**config.mk**
```make
export PLATFORM = ihp-sg13g2
export DESIGN_NAME = ddr3_maint_scheduler
export DESIGN_NICKNAME = d
export VERILOG_FILES = /design/src/rtl/ddr3_maint_scheduler_pkg.sv /design/src/rtl/ddr3_refi_timer.sv /design/src/rtl/ddr3_maint_scheduler.sv
export SDC_FILE = /design/constraint.sdc
export NUM_CORES = 1
export LEC_CHECK = 0
export BUFFER_PORTS_ARGS = -buffer_cell sg13g2_buf_4
export CAP_MARGIN = 20
export CORE_UTILIZATION = 28
export CTS_BUF_LIST = sg13g2_buf_16
export DETAILED_ROUTE_END_ITERATION = 7
export MAX_ROUTING_LAYER = Metal4
export PLACE_DENSITY = 0.51
export SLEW_MARGIN = 20
export SYNTH_ARGS = -nofsm -noshare
export SYNTH_HDL_FRONTEND = slang
export SYNTH_HIERARCHICAL = 1
export SYNTH_SLANG_ARGS = --single-unit
export TNS_END_PERCENT = 30
```
**constraint.sdc**
```tcl
create_clock -name clk -period 1.7 [get_ports clk]
set_clock_uncertainty 0.1 [all_clocks]
set_input_delay 0.085 -clock clk [delete_from_list [all_inputs] [get_ports clk]]
set_output_delay 0.085 -clock clk [all_outputs]
set_load 0.05 [all_outputs]
```
**src/rtl/ddr3_maint_scheduler_pkg.sv**
```systemverilog
// Shared widths, command encodings and bundle type for the DDR3 maintenance
// scheduler and its neighbours in the command path.
package ddr3_maint_scheduler_pkg;

    localparam int BANK_WIDTH       = 3;
    localparam int ROW_WIDTH        = 14;
    localparam int COL_WIDTH        = 10;
    localparam int MAX_POSTPONE_DEF = 8;

    localparam logic [3:0] NOP_ALL  = 4'hF;
    localparam logic [3:0] SLOT0    = 4'b0001;
    localparam logic [3:0] NOP_REST = 4'b1110;

    typedef struct packed {
        logic [3:0]              wr;
        logic [3:0]              rd;
        logic [3:0]              pre;
        logic [3:0]              act;
        logic [3:0]              refr;
        logic [3:0]              zq;
        logic [3:0]              nop;
        logic [3:0]              pall;
        logic [4*BANK_WIDTH-1:0] bank;
        logic [4*ROW_WIDTH-1:0]  row;
        logic [4*COL_WIDTH-1:0]  col;
    } ddr_bundle_t;

    function automatic ddr_bundle_t nop_bundle();
        ddr_bundle_t b;
        b     = '0;
        b.nop = NOP_ALL;
        return b;
    endfunction

endpackage

```
**src/rtl/ddr3_refi_timer.sv**
```systemverilog
// Free-running refresh-interval timer; one-cycle tick on each wrap.
module ddr3_refi_timer #(
    parameter int TREFI_CYC = 1950
) (
    input  logic clk,
    input  logic rst,
    input  logic en,
    output logic tick
);

    localparam int CW = (TREFI_CYC > 1) ? $clog2(TREFI_CYC) : 1;

    logic [CW-1:0] cnt_q, cnt_d;
    logic          wrap;

    assign wrap = (cnt_q == CW'(TREFI_CYC - 1));
    assign tick = en & wrap;

    always_comb begin
        cnt_d = cnt_q;
        if (!en) begin
            cnt_d = '0;
        end else if (wrap) begin
            cnt_d = '0;
        end else begin
            cnt_d = cnt_q + CW'(1);
        end
    end

    always_ff @(posedge clk) begin
        if (rst) begin
            cnt_q <= '0;
        end else begin
            cnt_q <= cnt_d;
        end
    end

endmodule

```
**src/rtl/ddr3_maint_scheduler.sv**
```systemverilog
// Forwards 4-slot command bundles to ddr3_adapter and interleaves
// PRE-ALL/REF/ZQCS maintenance sequences, tracking postponed refresh debt.
module ddr3_maint_scheduler
    import ddr3_maint_scheduler_pkg::*;
#(
    parameter int TREFI_CYC    = 1950,
    parameter int TRP_CYC      = 4,
    parameter int TRFC_CYC     = 66,
    parameter int TZQCS_CYC    = 16,
    parameter int ZQ_INTERVAL  = 128,
    parameter int MAX_POSTPONE = MAX_POSTPONE_DEF
) (
    input  logic                    clk,
    input  logic                    rst,
    input  logic                    init_calib_complete,
    input  logic                    maint_en,
    input  logic                    req_valid,
    output logic                    req_ready,
    input  logic [3:0]              req_write,
    input  logic [3:0]              req_read,
    input  logic [3:0]              req_pre,
    input  logic [3:0]              req_act,
    input  logic [3:0]              req_ref,
    input  logic [3:0]              req_zq,
    input  logic [3:0]              req_nop,
    input  logic [3:0]              req_pall,
    input  logic [4*BANK_WIDTH-1:0] req_bank,
    input  logic [4*ROW_WIDTH-1:0]  req_row,
    input  logic [4*COL_WIDTH-1:0]  req_col,
    output logic [3:0]              ddr_write,
    output logic [3:0]              ddr_read,
    output logic [3:0]              ddr_pre,
    output logic [3:0]              ddr_act,
    output logic [3:0]              ddr_ref,
    output logic [3:0]              ddr_zq,
    output logic [3:0]              ddr_nop,
    output logic [3:0]              ddr_pall,
    output logic [4*BANK_WIDTH-1:0] ddr_bank,
    output logic [4*ROW_WIDTH-1:0]  ddr_row,
    output logic [4*COL_WIDTH-1:0]  ddr_col,
    output logic                    maint_busy,
    output logic [3:0]              ref_debt,
    output logic                    ref_overflow
);

    typedef enum logic [2:0] {
        S_PASS,
        S_PREA,
        S_WAIT_RP,
        S_REF,
        S_WAIT_RFC,
        S_ZQ,
        S_WAIT_ZQ
    } state_e;

    localparam int WMAX0 = (TRP_CYC > TRFC_CYC) ? TRP_CYC : TRFC_CYC;
    localparam int WMAX  = (WMAX0 > TZQCS_CYC) ? WMAX0 : TZQCS_CYC;
    localparam int WCW   = $clog2(WMAX + 1);
    localparam int ZCW   = (ZQ_INTERVAL > 1) ? $clog2(ZQ_INTERVAL) : 1;

    localparam logic [3:0] MAXP = 4'(MAX_POSTPONE);

    state_e           state_q, state_d;
    logic [WCW-1:0]   wcnt_q, wcnt_d;
    logic [ZCW-1:0]   zq_cnt_q, zq_cnt_d;
    logic [3:0]       debt_q, debt_d;
    logic             ovf_q, ovf_d;
    ddr_bundle_t      out_q, out_d;
    ddr_bundle_t      req_b;
    logic             tick;
    logic             ref_issue;
    logic             start_maint;
    logic             accept;
    logic             wdone;

    ddr3_refi_timer #(
        .TREFI_CYC(TREFI_CYC)
    ) u_refi (
        .clk (clk),
        .rst (rst),
        .en  (init_calib_complete),
        .tick(tick)
    );

    assign req_b = '{wr:   req_write, rd:   req_read,
                     pre:  req_pre,   act:  req_act,
                     refr: req_ref,   zq:   req_zq,
                     nop:  req_nop,   pall: req_pall,
                     bank: req_bank,  row:  req_row,
                     col:  req_col};

    // A forced start wins over a waiting upstream bundle, which stays parked.
    assign start_maint = (state_q == S_PASS) & init_calib_complete & maint_en
                       & (debt_q != 4'd0) & (~req_valid | (debt_q >= MAXP));
    assign req_ready   = (state_q == S_PASS) & init_calib_complete & ~start_maint;
    assign accept      = req_valid & req_ready;
    assign wdone       = (wcnt_q == WCW'(1));

    always_comb begin
        state_d   = state_q;
        wcnt_d    = wcnt_q;
        zq_cnt_d  = zq_cnt_q;
        out_d     = nop_bundle();
        ref_issue = 1'b0;
        unique case (state_q)
            S_PASS: begin
                if (start_maint) begin
                    state_d    = S_PREA;
                    wcnt_d     = WCW'(TRP_CYC);
                    out_d.nop  = NOP_REST;
                    out_d.pall = SLOT0;
                end else if (accept) begin
                    out_d = req_b;
                end
            end
            S_PREA, S_WAIT_RP: begin
                if (wdone) begin
                    state_d    = S_REF;
                    wcnt_d     = WCW'(TRFC_CYC);
                    out_d.nop  = NOP_REST;
                    out_d.refr = SLOT0;
                    ref_issue  = 1'b1;
                end else begin
                    state_d = S_WAIT_RP;
                    wcnt_d  = wcnt_q - WCW'(1);
                end
            end
            S_REF, S_WAIT_RFC: begin
                if (wdone) begin
                    if (zq_cnt_q == ZCW'(ZQ_INTERVAL - 1)) begin
                        state_d   = S_ZQ;
                        wcnt_d    = WCW'(TZQCS_CYC);
                        zq_cnt_d  = '0;
                        out_d.nop = NOP_REST;
                        out_d.zq  = SLOT0;
                    end else begin
                        state_d  = S_PASS;
                        zq_cnt_d = zq_cnt_q + ZCW'(1);
                    end
                end else begin
                    state_d = S_WAIT_RFC;
                    wcnt_d  = wcnt_q - WCW'(1);
                end
            end
            S_ZQ, S_WAIT_ZQ: begin
                if (wdone) begin
                    state_d = S_PASS;
                end else begin
                    state_d = S_WAIT_ZQ;
                    wcnt_d  = wcnt_q - WCW'(1);
                end
            end
            default: state_d = S_PASS;
        endcase
    end

    always_comb begin
        debt_d = debt_q;
        ovf_d  = ovf_q;
        if (tick && !ref_issue) begin
            if (debt_q >= MAXP) begin
                ovf_d = 1'b1;
            end else begin
                debt_d = debt_q + 4'd1;
            end
        end else if (ref_issue && !tick && debt_q != 4'd0) begin
            debt_d = debt_q - 4'd1;
        end
    end

    always_ff @(posedge clk) begin
        if (rst) begin
            state_q  <= S_PASS;
            wcnt_q   <= '0;
            zq_cnt_q <= '0;
            debt_q   <= '0;
            ovf_q    <= 1'b0;
            out_q    <= nop_bundle();
        end else begin
            state_q  <= state_d;
            wcnt_q   <= wcnt_d;
            zq_cnt_q <= zq_cnt_d;
            debt_q   <= debt_d;
            ovf_q    <= ovf_d;
            out_q    <= out_d;
        end
    end

    assign ddr_write    = out_q.wr;
    assign ddr_read     = out_q.rd;
    assign ddr_pre      = out_q.pre;
    assign ddr_act      = out_q.act;
    assign ddr_ref      = out_q.refr;
    assign ddr_zq       = out_q.zq;
    assign ddr_nop      = out_q.nop;
    assign ddr_pall     = out_q.pall;
    assign ddr_bank     = out_q.bank;
    assign ddr_row      = out_q.row;
    assign ddr_col      = out_q.col;
    assign maint_busy   = (state_q != S_PASS);
    assign ref_debt     = debt_q;
    assign ref_overflow = ovf_q;

endmodule

```
**Word-level counts from Yosys, hierarchy flattened**

Cells that the tools add are included.

- Register bits: 173
- Input port bits: 145
- Output and inout port bits: 147
- Word-level logic and storage cells: 98

- Add/sub/neg operators: 5
- Magnitude comparators: 1
- Equal/unequal tests: 13
- Muxes and demuxes: 28
- Bitwise operators: 13
- Reduce and logical (&&, ||, !) cells: 20

Operator list:

| cell | number |
|---|---|
| $mux 124 | 1 |
| $mux 7 | 6 |
| $pmux 7 s4 | 1 |
| $mux 8 | 2 |
| $pmux 4 s2 | 2 |
| $mux 3 | 4 |
| $mux 4 | 3 |
| $pmux 3 s4 | 1 |
| $pmux 4 s3 | 1 |
| $add 11x1->11 const B | 1 |
| $eq 11x11->1 const B | 1 |
| $mux 5 | 2 |
| $eq 3x3->1 const B | 3 |
| $reduce_bool 4->1 | 2 |
| $reduce_or 2->1 | 4 |
| $add 7x1->7 const B | 1 |
| $and 1x1->1 | 7 |
| $eq 7x1->1 const B | 1 |
| $eq 7x7->1 const B | 1 |
| $sub 7x1->7 const B | 1 |
| $eq 3x2->1 const B | 2 |
| $ne 2x2->1 const B | 3 |
| $reduce_and 2->1 | 3 |
| $mux 1 | 5 |
| other kinds (15) | 22 |

**Depth between registers and ports, before layout**

Gate-level depths: netlist of run 1.

- Depth in word-level cells: 11
- Mapped depth: 9
- Gate-level depth less buffers: 7

**Modules after synthesis**

Netlist of run 1, hierarchy kept.

Modules (own cells, without submodules):

| module | times used | cells each | area an instance (sq um) |
|---|---|---|---|
| ddr3_maint_scheduler | 1 | 495 | 11082.2 |
| ddr3_refi_timer | 1 | 66 | 1146.7 |

**Worst setup path before layout of run 1**

Ideal clock, no wire load.

- Kind: reg2reg
- Start: reg u_refi.cnt_q[2]
- End: reg debt_q[2], in the netlist ref_debt[2]
- Setup time: 0.119 ns
- Arrival time: 1.210 ns
- Slack: 0.271 ns
- Cell stages (with the launch flop): 10
- Path buffers: 2
- Period minus slack after synthesis: 1.429 ns
- Cell sequence: dfrbpq_1 > nand3_1 > buf_2 > nor2_1 > and4_1 > buf_1 > nand3_1 > a21oi_1 > mux2_1 > a21o_1

- Longest elaborated chain between the ends: 7
- Elaborated cells on any way between the ends: 10
- Classes of those cells: 2 x eq/ne; 1 x mux; 1 x bitwise; 6 x reduce/logical

Ends and longest elaborated chain:

| what | RTL line | source |
|---|---|---|
| from (decl) | ddr3_refi_timer.sv:13 | `logic [CW-1:0] cnt_q, cnt_d;` |
| from (signal assigned) | ddr3_refi_timer.sv:34 | `cnt_q <= cnt_d;` |
| $eq 11x11->1 * | ddr3_refi_timer.sv:16 | `assign wrap = (cnt_q == CW'(TREFI_CYC - 1));` |
| $and 1x1->1 * | ddr3_refi_timer.sv:17 | `assign tick = en & wrap;` |
| via tick | ddr3_maint_scheduler.sv:70 | `logic tick;` |
| $logic_not 1->1 | ddr3_maint_scheduler.sv:166 | `end else if (ref_issue && !tick && debt_q != 4'd0) begin` |
| $logic_and 1x1->1 (2 in a row) | ddr3_maint_scheduler.sv:166 |  |
| $reduce_bool 2->1 (no source line) | n/a |  |
| $reduce_and 2->1 (no source line) | n/a |  |
| to (signal assigned) | ddr3_maint_scheduler.sv:183 | `debt_q <= debt_d;` |
| to (decl) | ddr3_maint_scheduler.sv:66 | `logic [3:0] debt_q, debt_d;` |

Mark *: on every way through the listed nets, which the timed path passes. The rest lies on a longest branch.
A chain may end at the register's enable or synchronous reset.

**Final worst setup path of run 1**

- Start: reg debt_q[1], in the netlist ref_debt[1]
- End: reg out_q (netlist bit ddr_pall[0])

- Longest elaborated chain between the ends: 8
- Elaborated cells on any way between the ends: 10
- Classes of those cells: 1 x order compare; 2 x mux; 6 x bitwise; 1 x reduce/logical

Ends and longest elaborated chain:

| what | RTL line | source |
|---|---|---|
| $ge 4x4->1 or $reduce_bool 4->1 (tied branches) | ddr3_maint_scheduler.sv:94 | `& (debt_q != 4'd0) & (~req_valid \| (debt_q >= MAXP));` |
| $or 1x1->1 or $and 1x1->1 (tied branches) | ddr3_maint_scheduler.sv:94 |  |
| $and 1x1->1 * | ddr3_maint_scheduler.sv:94 |  |
| $not 1->1 | ddr3_maint_scheduler.sv:95 | `assign req_ready = (state_q == S_PASS) & init_calib_complete & ~start_maint;` |
| $and 1x1->1 | ddr3_maint_scheduler.sv:95 |  |
| $and 1x1->1 | ddr3_maint_scheduler.sv:96 | `assign accept = req_valid & req_ready;` |
| $mux 124 | ddr3_maint_scheduler.sv:112 | `end else if (accept) begin` |
| $mux 8 * | ddr3_maint_scheduler.sv:107 | `if (start_maint) begin` |
| to (signal assigned) | ddr3_maint_scheduler.sv:178 | `out_q <= nop_bundle();` |
| to (signal assigned) | ddr3_maint_scheduler.sv:185 | `out_q <= out_d;` |
| to (decl) | ddr3_maint_scheduler.sv:68 | `ddr_bundle_t out_q, out_d;` |

Mark *: on every way between the ends. The rest lies on a longest branch, timed or not.

==> reports/results.ini, run 1 <==
[yosys]
yosysUniqueCellTypes=33
yosysWarnings=4
synthCells=561
synth_area_per_cell_sq_um=21.8
synth.ff_latch_count=173
yosysSeqAreaShare_pct=69.3
synthesis.area_sq_um=12200
synth_top_flop_cell=dfrbpq_1

[setup_path]
crit_fanout=7
start_kind=flip-flop
path_class=flip-flop to flip-flop
arrival_ns=1.52
rrSetupSlack_ns=0.22
crit_required_ns=1.74
worst_setup_path_end_kind=flip-flop

[detailed_routing]
viasPerCell=4.64
wl_metal4_um=339
ant_nets=0
wl_per_cell_um=25.5
wirelength_metal2_um=17800
num_vias=5757
drt_first_pass_iters=4
postRouteWirelength_um=31600
wl_metal3_um=13500
drc=0
drtIter0Drc=238

[clock_network]
cts.sinks=173
post-cts-setup-buffer-count=0
htreeDepth=5
clockRootBuffer=buf_16
cts_made_buffers=49
cts_tree=done
cts.path.max_buffers=3
clkSlewWorstSetupHoldPaths_ns=0.02
clock_latency_ns=0.28

[global_routing]
metal4_usage_pct=0.0366
grt_use_total_pct=9.72
use_metal3_pct=11.1
grt_pass1_wl_um=46800
globalRoutemetal2Util_pct=17.7
grt_max_degree=17
grt_pass1_vias=6233
grt-ovfl-total=0
grt_busiest_layer=Metal2
antenna_found_initial=0

[timing]
drv_fanout=1
slew_viol_final=0
rsz0062_at_grt=false
fmax_mhz=677
whs_ns=0.0543
final_hold_viol_count=0
setup-violations-final=0
post-route-min-period_ns=1.48
maxSlewHeadroom_pct=87.4
fin_setup_tns_ns=0
worstMarginPinSlew_ns=0.316
fin_crit_sh_pct=86.9

[pwr]
p_leak_nw=1480
ir_drop_uv=9070
cellPowerDensity_nw_per_um2=548

[flow_run]
cap_violations=0

[status]
status=finished, violations left
violations=max-fanout violations

[floorplanning]
rows=54
die_h_um=244
nWellTaps=0
die_w_um=244
die_area_sq_um=59500
start_util_pct=28.8
num_io_pins=292
coreArea_sq_um=42500

[cells_and_area]
final_common_cell=buf_4
final_layout_size_suffix_gt1_share_pct=28.2
antenna_cells=0
nFillCells=2304
final_nets=1376
final_cell_mix=buf_4 (291), dfrbpq_1 (173), tiehi (173), dlygate4sd3_1 (142), and2_1 (137)
syn2layout_area_growth_pct=82.4

[hold_path]
hold_path.class=primary input to flip-flop

[placement]
numPortBuffers=291
hpwl_um=24300
place_congestion=0.765

power breakdown:
group          total, W  internal [W]  switching (W)
Sequential      0.00563       0.00562      0.0000181
Clock           0.00579       0.00420        0.00159
Combinational  0.000791      0.000453       0.000338
path summary, 6_finish.rpt:
| kind | cells past startpoint | to | start |
|---|---|---|---|
| max | 6 | ddr_pall[0] | ref_debt[1] |
| min | 4 | ddr_nop[0] | req_nop[0] |
| max reg2reg | 6 | ddr_pall[0] | ref_debt[1] |
| min reg2reg | 2 | ref_overflow | ref_overflow |
registers in the layout, summed over array words and instances (netlist names):
signal	flops
u_refi/cnt_q	11
ddr_zq	4
ddr_ref	4
ref_overflow	1
ddr_nop	4
state_q	3
ddr_bank	12
zq_cnt_q	7
ddr_pre	4
ddr_col	40
ddr_read	4
ddr_row	56
wcnt_q	7
ddr_write	4
ddr_pall	4
ddr_act	4
ref_debt	4
layout make-up:
| class | count | area [sq um] | share of cell area, % |
|---|---|---|---|
| inverters | 14 | 76.2 | 0.342 |
| clock inverters | 13 | 70.8 | 0.317 |
| tie cells | 173 | 1260 | 5.63 |
| multi-input cells | 344 | 3330 | 14.9 |
| flip-flops and latches | 173 | 8480 | 38.0 |
| repair buffers | 476 | 6880 | 30.8 |
| clock buffers | 49 | 2220 | 9.96 |
Yosys cell counts (all sizes together), types with 7 or more instances:
cell      n  area (sq um)
a21oi    24           218
and2    137          1240
buf      28           337
dfrbpq  173          8480
inv      14          76.2
nand2    20           149
nand2b    8          72.6
nand3    17           154
nand4     7          76.2
nor2     25           181
nor3     20           196
nor4     11           131
o21ai    16           145
or2       8          72.6
xnor2    11           160
timing repair:
action | CTS | global route
setup endpoints to repair | 0 | 0
hold endpoints to repair | 143 | 0
hold buffers | 142 | 0
gates resized for setup | 0 | 0
routing by layer:
layer   part of all wire [%]  up-vias
Metal5                     0        -
Metal4                   1.1        0
Metal3                    43       43
Metal2                    56     2532
Metal1                     -     3182
through the flow:
stage          utilization [%]  power (W)  setup slack [ns]  instance area (sq um)  std cells
2_1_floorplan                -    0.00593             0.271                  13500        732
3_3_place_gp              41.6    0.00624             0.275                  17700       1038
3_5_place_dp              41.6    0.00624             0.235                  17700       1038
4_1_cts                   52.5     0.0123             0.201                  22300       1242
5_1_grt                   52.5     0.0126             0.111                  22300       1242
6_report                  52.5     0.0122             0.223                  22300       1242
cells by family (layout without fill, tap and decap cells):
kind of cell	count (synthesis)	after routing	synth area share [%]
multiplexers	4	4	0.593
other	2	173	0.119
flip-flops	173	173	69.3
AND/OR/NAND/NOR	274	274	20.7
buffers and inverters	42	552	3.38
XOR/XNOR	13	13	1.54
AO/OA/AOI/OAI	53	53	4.33
worst max-delay path, cell delays in order (launching register included):
cell and delay [ns]:
dfrbpq_1 0.26, or4_1 0.18, nand3_1 0.18, inv_1 0.08, a21oi_1 0.04, dlygate4sd3_1 0.39, nor3_1 0.11
No activity file was read; power rests on OpenSTA's default activity.
==> inputs of run 2 (changes only) <==
--- a/config.mk
+++ b/config.mk
@@ -15,6 +15,5 @@
 export SLEW_MARGIN = 20
 export SYNTH_ARGS = -nofsm -noshare
 export SYNTH_HDL_FRONTEND = slang
-export SYNTH_HIERARCHICAL = 1
 export SYNTH_SLANG_ARGS = --single-unit
 export TNS_END_PERCENT = 30
==> run 2 against run 1 <==
Effect of this change: the flow still finishes with violations (max-fanout violations); wire length shrank 3.8%; design area shrank 1.8%; clock power is essentially flat; utilization grew 1.0 points; final cell count shrank 3.3%; setup slack lost 0.026 ns; sequential share of layout area grew 0.70 points; via count shrank 7.1%; flip-flop and latch count is the same; combinational power grew 38%; maximum frequency shrank 1.7%; non-clock buffer count shrank 6; critical path type unchanged.
==> reports/results.ini, run 2 <==
[timing]
slew_viol_final=0  ; unchanged
fin_crit_sh_pct=88.4  ; +1.5 points
final_hold_viol_count=0  ; unchanged
setup-violations-final=0  ; unchanged
maxSlewHeadroom_pct=91.2  ; +3.8 points
post-route-min-period_ns=1.50  ; +0.0258 ns
fmax_mhz=666  ; -1.7%
drv_fanout=1  ; unchanged
rsz0062_at_grt=false
worstMarginPinSlew_ns=0.221  ; -0.0942 ns
fin_setup_tns_ns=0  ; unchanged

[detailed_routing]
wl_per_cell_um=25.3  ; -0.53%
viasPerCell=4.45  ; -3.9%
num_vias=5349  ; -7.1%
ant_nets=0  ; unchanged
drc=0  ; unchanged
drtIter0Drc=247  ; +3.8%
postRouteWirelength_um=30400  ; -3.8%
drt_first_pass_iters=4  ; unchanged

[yosys]
yosysUniqueCellTypes=34  ; +3.0%
synthesis.area_sq_um=11800  ; -3.6%
synthMuxAreaShare_pct=0.154  ; -0.44 points
synth.ff_latch_count=173  ; unchanged
synth_compound_area_share_pct=3.37  ; -0.96 points
synthCells=518  ; -7.7%
synth_common_cells=dfrbpq_1 (173), and2_1 (136), nor2_1 (38)
yosysWarnings=1  ; -3
synth_xor_area_share_pct=2.34  ; +0.80 points
synth_most_common_cell=dfrbpq_1
synth_top_flop_cell=dfrbpq_1
yosysSeqAreaShare_pct=71.9  ; +2.6 points
yosys-top-cells-area=dfrbpq_1 (72%), and2_1 (10%), nor2_1 (2.3%)
yosysTopAreaCellShare_pct=71.9  ; +2.6 points
synth_simple_gate_area_share_pct=19.3  ; -1.4 points
synth_area_per_cell_sq_um=22.8  ; +4.4%
synth_comb_area_leader=simple AND/OR/NAND/NOR gates
synth_area_leader_cell=dfrbpq_1

[floorplanning]
nWellTaps=0  ; unchanged
die_w_um=240  ; -1.6%
coreArea_sq_um=41000  ; -3.7%
die_area_sq_um=57700  ; -3.1%
die_h_um=240  ; -1.6%
num_io_pins=292  ; unchanged
start_util_pct=28.8  ; about the same
rows=53  ; -1.9%

[clock_network]
clock_latency_ns=0.28  ; about the same
post-cts-setup-buffer-count=0  ; unchanged
cts.path.max_buffers=3  ; unchanged
clkSlewWorstSetupHoldPaths_ns=0.02  ; about the same
htreeDepth=5  ; unchanged
cts_made_buffers=49  ; unchanged
cts_tree=done
clockRootBuffer=buf_16
cts.sinks=173  ; unchanged

[hold_path]
min_from=req_valid
min_path_cells=4  ; unchanged
hold_path_end=ddr_zq[0]
hold_path.class=primary input to flip-flop

[setup_path]
worst_setup_path_end_kind=flip-flop
start_kind=flip-flop
cp_top_family=simple AND/OR/NAND/NOR gates
crit_required_ns=1.77  ; +0.03 ns
slowest_delay_ns=0.22  ; -0.17 ns
r2r_end=ddr_row[15]
rrSetupSlack_ns=0.20  ; -0.03 ns
reg2reg_from=state_q[1]
cp_cell_sequence=or2_1, nor2_2, nand4_1, nor2_2, buf_2, buf_1, buf_1, and2_1
critPathSlowestCell=dfrbpq_1
crit_buf_inv=3  ; +1
crit_fanout=7  ; unchanged
path_class=flip-flop to flip-flop
rr_worst_depth=8  ; +2
arrival_ns=1.57  ; +0.05 ns

[global_routing]
grt_use_total_pct=9.78  ; +0.062 points
grt_max_degree=17  ; unchanged
grt_pass1_vias=6070  ; -2.6%
grt_pass1_wl_um=45800  ; -2.1%
antenna_found_initial=0  ; unchanged
grt-ovfl-total=0  ; unchanged

[pwr]
cellPowerDensity_nw_per_um2=577  ; +5.3%
ir_drop_uv=18800  ; +110%
p_leak_nw=1430  ; -3.7%
p_total_w=0.0126  ; +3.4%

[cells_and_area]
syn2layout_area_growth_pct=85.9
final_util_pct=53.5  ; +1.0 points
final_common_cell=buf_4
largest_reg_flops=56  ; unchanged
final_cell_mix=buf_4 (291), dfrbpq_1 (173), tiehi (173), dlygate4sd3_1 (142), and2_1 (136)
antenna_cells=0  ; unchanged
nFillCells=2135  ; -7.3%
final_layout_size_suffix_gt1_share_pct=29.4  ; +1.2 points
final_nets=1335  ; -3.0%

[status]
status=finished, violations left
violations=max-fanout violations

[placement]
hpwl_um=23100  ; -4.6%
numPortBuffers=291  ; unchanged
place_congestion=0.766  ; +0.12%

[flow_run]
cap_violations=0  ; unchanged

## run 2: cell types whose count changed after synthesis, sizes merged, moves of 5 or more
cell / before / now
a21oi: 24 / 17
buf: 28 / 21
nand2: 20 / 15
nor2: 25 / 39
nor3: 20 / 10
nor4: 11 / 3
xnor2: 11 / 6
xor2: 2 / 13
## run 2: routing by layer
layer	routed length, um	GRT usage (%)	part of all wire [%]	vias up
Metal1	-	-	-	3004
Metal2	17200	18.0	57	2297
Metal3	13000	10.9	43	48
Metal4	210	0.0530	0.69	0
Metal5	0	-	0	-
## run 2: final cells by class
| type | count | area [sq um] | area share, % |
|---|---|---|---|
| flip-flops and latches | 173 | 8480 | 38.7 |
| repair buffers | 470 | 6850 | 31.3 |
| multi-input cells | 311 | 2970 | 13.6 |
| clock buffers | 49 | 2220 | 10.1 |
| tie cells | 173 | 1260 | 5.73 |
| clock inverters | 13 | 70.8 | 0.323 |
| inverters | 12 | 65.3 | 0.298 |
## run 2: worst reg2reg max path, delay by kind of cell (launching register included)
kind	cells	stage delay, ns
flip-flops	1	0.22
buffers and inverters	3	0.43
AND/OR/NAND/NOR	5	0.64
## run 2: where the power goes
| group | internal (W) | switching [W] |
|---|---|---|
| registers | 0.00571 | 0.0000497 |
| logic | 0.000571 | 0.000520 |
| clock network | 0.00420 | 0.00158 |
| total | 0.0105 | 0.00215 |
## run 2: through the flow
stage | hold WS, ns | instance area, sq um | instances | setup slack (ns)
floorplan | 0.0715 | 13000 | 690 | 0.275
global placement | 0.134 | 17300 | 997 | 0.164
detailed placement | 0.135 | 17300 | 997 | 0.139
CTS | 0.00620 | 21900 | 1201 | 0.129
global route | 0.0206 | 21900 | 1201 | 0.0251
finish | 0.0241 | 21900 | 1201 | 0.198
## run 2: how the worst max path moves through the flow
stage	startpoint	endpoint	cells after the start
2_1_floorplan	ref_debt[1]	wcnt_q[4]	8
3_3_place_gp	state_q[1]	ddr_col[17]	8
3_5_place_dp	state_q[1]	ddr_ref[1]	8
4_1_cts	state_q[1]	ddr_col[27]	8
5_1_grt	u_refi.cnt_q[5]	ref_debt[3]	6
6_report	state_q[1]	ddr_row[15]	8
## run 2: logic make-up (layout without fill, tap and decap cells)
group / after synthesis / count (layout)
flip-flops: 173 / 173
buffers and inverters: 33 / 544
AO/OA/AOI/OAI: 40 / 40
multiplexers: 1 / 1
XOR/XNOR: 19 / 19
other: 1 / 173
AND/OR/NAND/NOR: 251 / 251
## run 2: what timing repair did
item / 4_1_cts / 5_1_grt
hold buffers: 142 / 0
endpoints found under the setup margin: 0 / 5
gates resized for setup: 0 / 1
hold endpoints to repair: 143 / 0
==> inputs of run 3 (changes only) <==
--- a/config.mk
+++ b/config.mk
@@ -10,8 +10,10 @@
 export CORE_UTILIZATION = 28
 export CTS_BUF_LIST = sg13g2_buf_16
 export DETAILED_ROUTE_END_ITERATION = 7
+export GPL_TIMING_DRIVEN = 0
 export MAX_ROUTING_LAYER = Metal4
 export PLACE_DENSITY = 0.51
+export REMOVE_ABC_BUFFERS = 1
 export SLEW_MARGIN = 20
 export SYNTH_ARGS = -nofsm -noshare
 export SYNTH_HDL_FRONTEND = slang
==> run 3 against run 2 <==
Effect of this change: clock power barely moved; first-iteration DRC count fell by 5.7%; the flow still finishes with violations (max-fanout violations); critical endpoint is now ddr_zq[0]; maximum frequency fell by 5.2%.
==> reports/results.ini, run 3 (synthesis gave the netlist of run 2 again) <==
[status]
violations=max-fanout violations
status=finished, violations left

[detailed_routing]
num_vias=5318  ; -0.58%
drt_first_pass_iters=4  ; unchanged
drc=0  ; unchanged
ant_nets=0  ; unchanged
wl_per_cell_um=25.0  ; -1.2%
viasPerCell=4.43  ; -0.58%
drtIter0Drc=233  ; -5.7%
postRouteWirelength_um=30000  ; -1.2%

[timing]
post-route-min-period_ns=1.59  ; +0.0827 ns
fin_crit_sh_pct=93.2  ; +4.9 points
worstMarginPinSlew_ns=0.211  ; -0.0100 ns
slew_viol_final=0  ; unchanged
setup-violations-final=0  ; unchanged
maxSlewHeadroom_pct=91.6  ; +0.40 points
fmax_mhz=631  ; -5.2%
final_hold_viol_count=0  ; unchanged
rsz0062_at_grt=true
drv_fanout=1  ; unchanged
setup_ws_ns=0.115  ; -0.0827 ns

[placement]
hpwl_um=22800  ; -1.4%
dpl_cell_area_sq_um=17200  ; -0.42%
place_congestion=0.742  ; -3.1%
pre_cts_slack_ns=-0.478  ; -0.617 ns
numPortBuffers=291  ; unchanged

[setup_path]
slowest_delay_ns=0.38  ; +0.16 ns
cp_top_family=buffers and inverters
critPathSlowestCell=dlygate4sd3_1
cp_cell_sequence=or2_1, nor2_2, buf_2, and4_1, nand2_1, dlygate4sd3_1, a221oi_1
worst_setup_path_end_kind=flip-flop
crit_required_ns=1.74  ; -0.03 ns
start_kind=flip-flop
arrival_ns=1.63  ; +0.06 ns
crit_fanout=7  ; unchanged
path_class=flip-flop to flip-flop
crit_buf_inv=2  ; -1

[cells_and_area]
multi_input_area_sq_um=2970  ; unchanged
final_area_sq_um=22000  ; +0.28%
final_nets=1335  ; unchanged
nFillCells=2165  ; +1.4%
antenna_cells=0  ; unchanged
final_layout_size_suffix_gt1_share_pct=30.7  ; +1.3 points
seqCellArea_sq_um=8480  ; unchanged
final_cell_mix=buf_4 (295), dfrbpq_1 (173), tiehi (173), dlygate4sd3_1 (145), and2_1 (136)
syn2layout_area_growth_pct=86.4
final_util_pct=53.6  ; +0.15 points
largest_reg_flops=56  ; unchanged
final_common_cell=buf_4

[pwr]
p_clk_share_pct=45.7  ; about the same
p_int_w=0.0105  ; +0.11%
seq_power_share_pct=45.6  ; about the same
combPwrFrac_pct=8.7  ; about the same
switching_share_pct=17.0  ; +0.026 points
net-switching-power_w=0.00216  ; +0.29%
cellPowerDensity_nw_per_um2=576  ; -0.14%
p_leak_nw=1410  ; -0.95%
ir_drop_uv=11700  ; -38%
p_total_w=0.0126  ; +0.14%

[global_routing]
grt_pass1_wl_um=45000  ; -1.9%
grt_use_total_pct=9.65  ; -0.12 points
antenna_found_initial=0  ; unchanged
grt-ovfl-total=0  ; unchanged
grt_pass1_vias=6007  ; -1.0%
grt_max_degree=17  ; unchanged

[floorplanning]
rows=53  ; unchanged
start_util_pct=28.8  ; unchanged
coreArea_sq_um=41000  ; unchanged
nWellTaps=0  ; unchanged
die_h_um=240  ; unchanged
die_w_um=240  ; unchanged
num_io_pins=292  ; unchanged
die_area_sq_um=57700  ; unchanged

[clock_network]
cts.path.max_buffers=3  ; unchanged
cts.sinks=173  ; unchanged
clockRootBuffer=buf_16
cts_made_buffers=49  ; unchanged
clock_latency_ns=0.28  ; about the same
clkSlewWorstSetupHoldPaths_ns=0.02  ; about the same
cts_tree=done
htreeDepth=5  ; unchanged

[flow_run]
cap_violations=0  ; unchanged

[hold_path]
hold_path.class=primary input to flip-flop

## run 3: cell count changes in the layout (fill, tap and decap cells not counted), sizes merged
cell	before	now
buf	377	374
dlygate4sd3	142	145
## run 3: worst paths after layout
kind	start	slack [ns]	cells past startpoint	endpoint
max	state_q[1]	0.11	7	ddr_zq[0]
max reg2reg	state_q[1]	0.11	7	ddr_zq[0]
min reg2reg	ref_overflow	0.19	2	ref_overflow
min	maint_en	0.04	4	state_q[2]
## run 3: layer usage
layer / vias up / wire (um) / track usage, %
Metal5: - / 0 / -
Metal2: 2294 / 16400 / 16.9
Metal3: 22 / 13500 / 11.5
Metal4: 0 / 93 / 0
Metal1: 3002 / - / -
## run 3: area by class of cell
class / instances / share of cell area (%)
clock buffer: 49 / 10.1
sequential: 173 / 38.6
tie: 173 / 5.72
inverter: 12 / 0.297
timing repair buffer: 470 / 31.5
clock inverter: 13 / 0.322
multi-input combinational: 311 / 13.5
## run 3: per-stage QoR
step                instances  TNS (ns)  hold WS (ns)
CTS                      1199         0        0.0194
floorplan                 669   -214.72        0.0408
global placement          960   -524.92         0.134
detailed placement        992    -39.46         0.135
global route             1201   -0.0138        0.0319
finish                   1201         0        0.0409
## run 3: power by group through the flow
stage / clock (W) / combinational [W] / sequential (W)
after floorplan: 0 / 0.000274 / 0.00598
after global placement: 0 / 0.000885 / 0.00580
after detailed placement: 0 / 0.000864 / 0.00580
after CTS: 0.00588 / 0.00110 / 0.00576
after global routing: 0.00606 / 0.00119 / 0.00577
final: 0.00578 / 0.00111 / 0.00576
## run 3: repair_timing
action,in CTS,in global routing
cloned,0,0
pin swaps,1,3
setup buffers,1,2
endpoints found under the setup margin,131,86
hold endpoints to repair,141,0
hold buffers,145,0
resized for setup,22,5
## run 3: worst min-delay path, stage by stage
cell     delay (ns)
buf_4          0.06
and2_1         0.08
a21oi_1        0.11
nor3_1         0.05
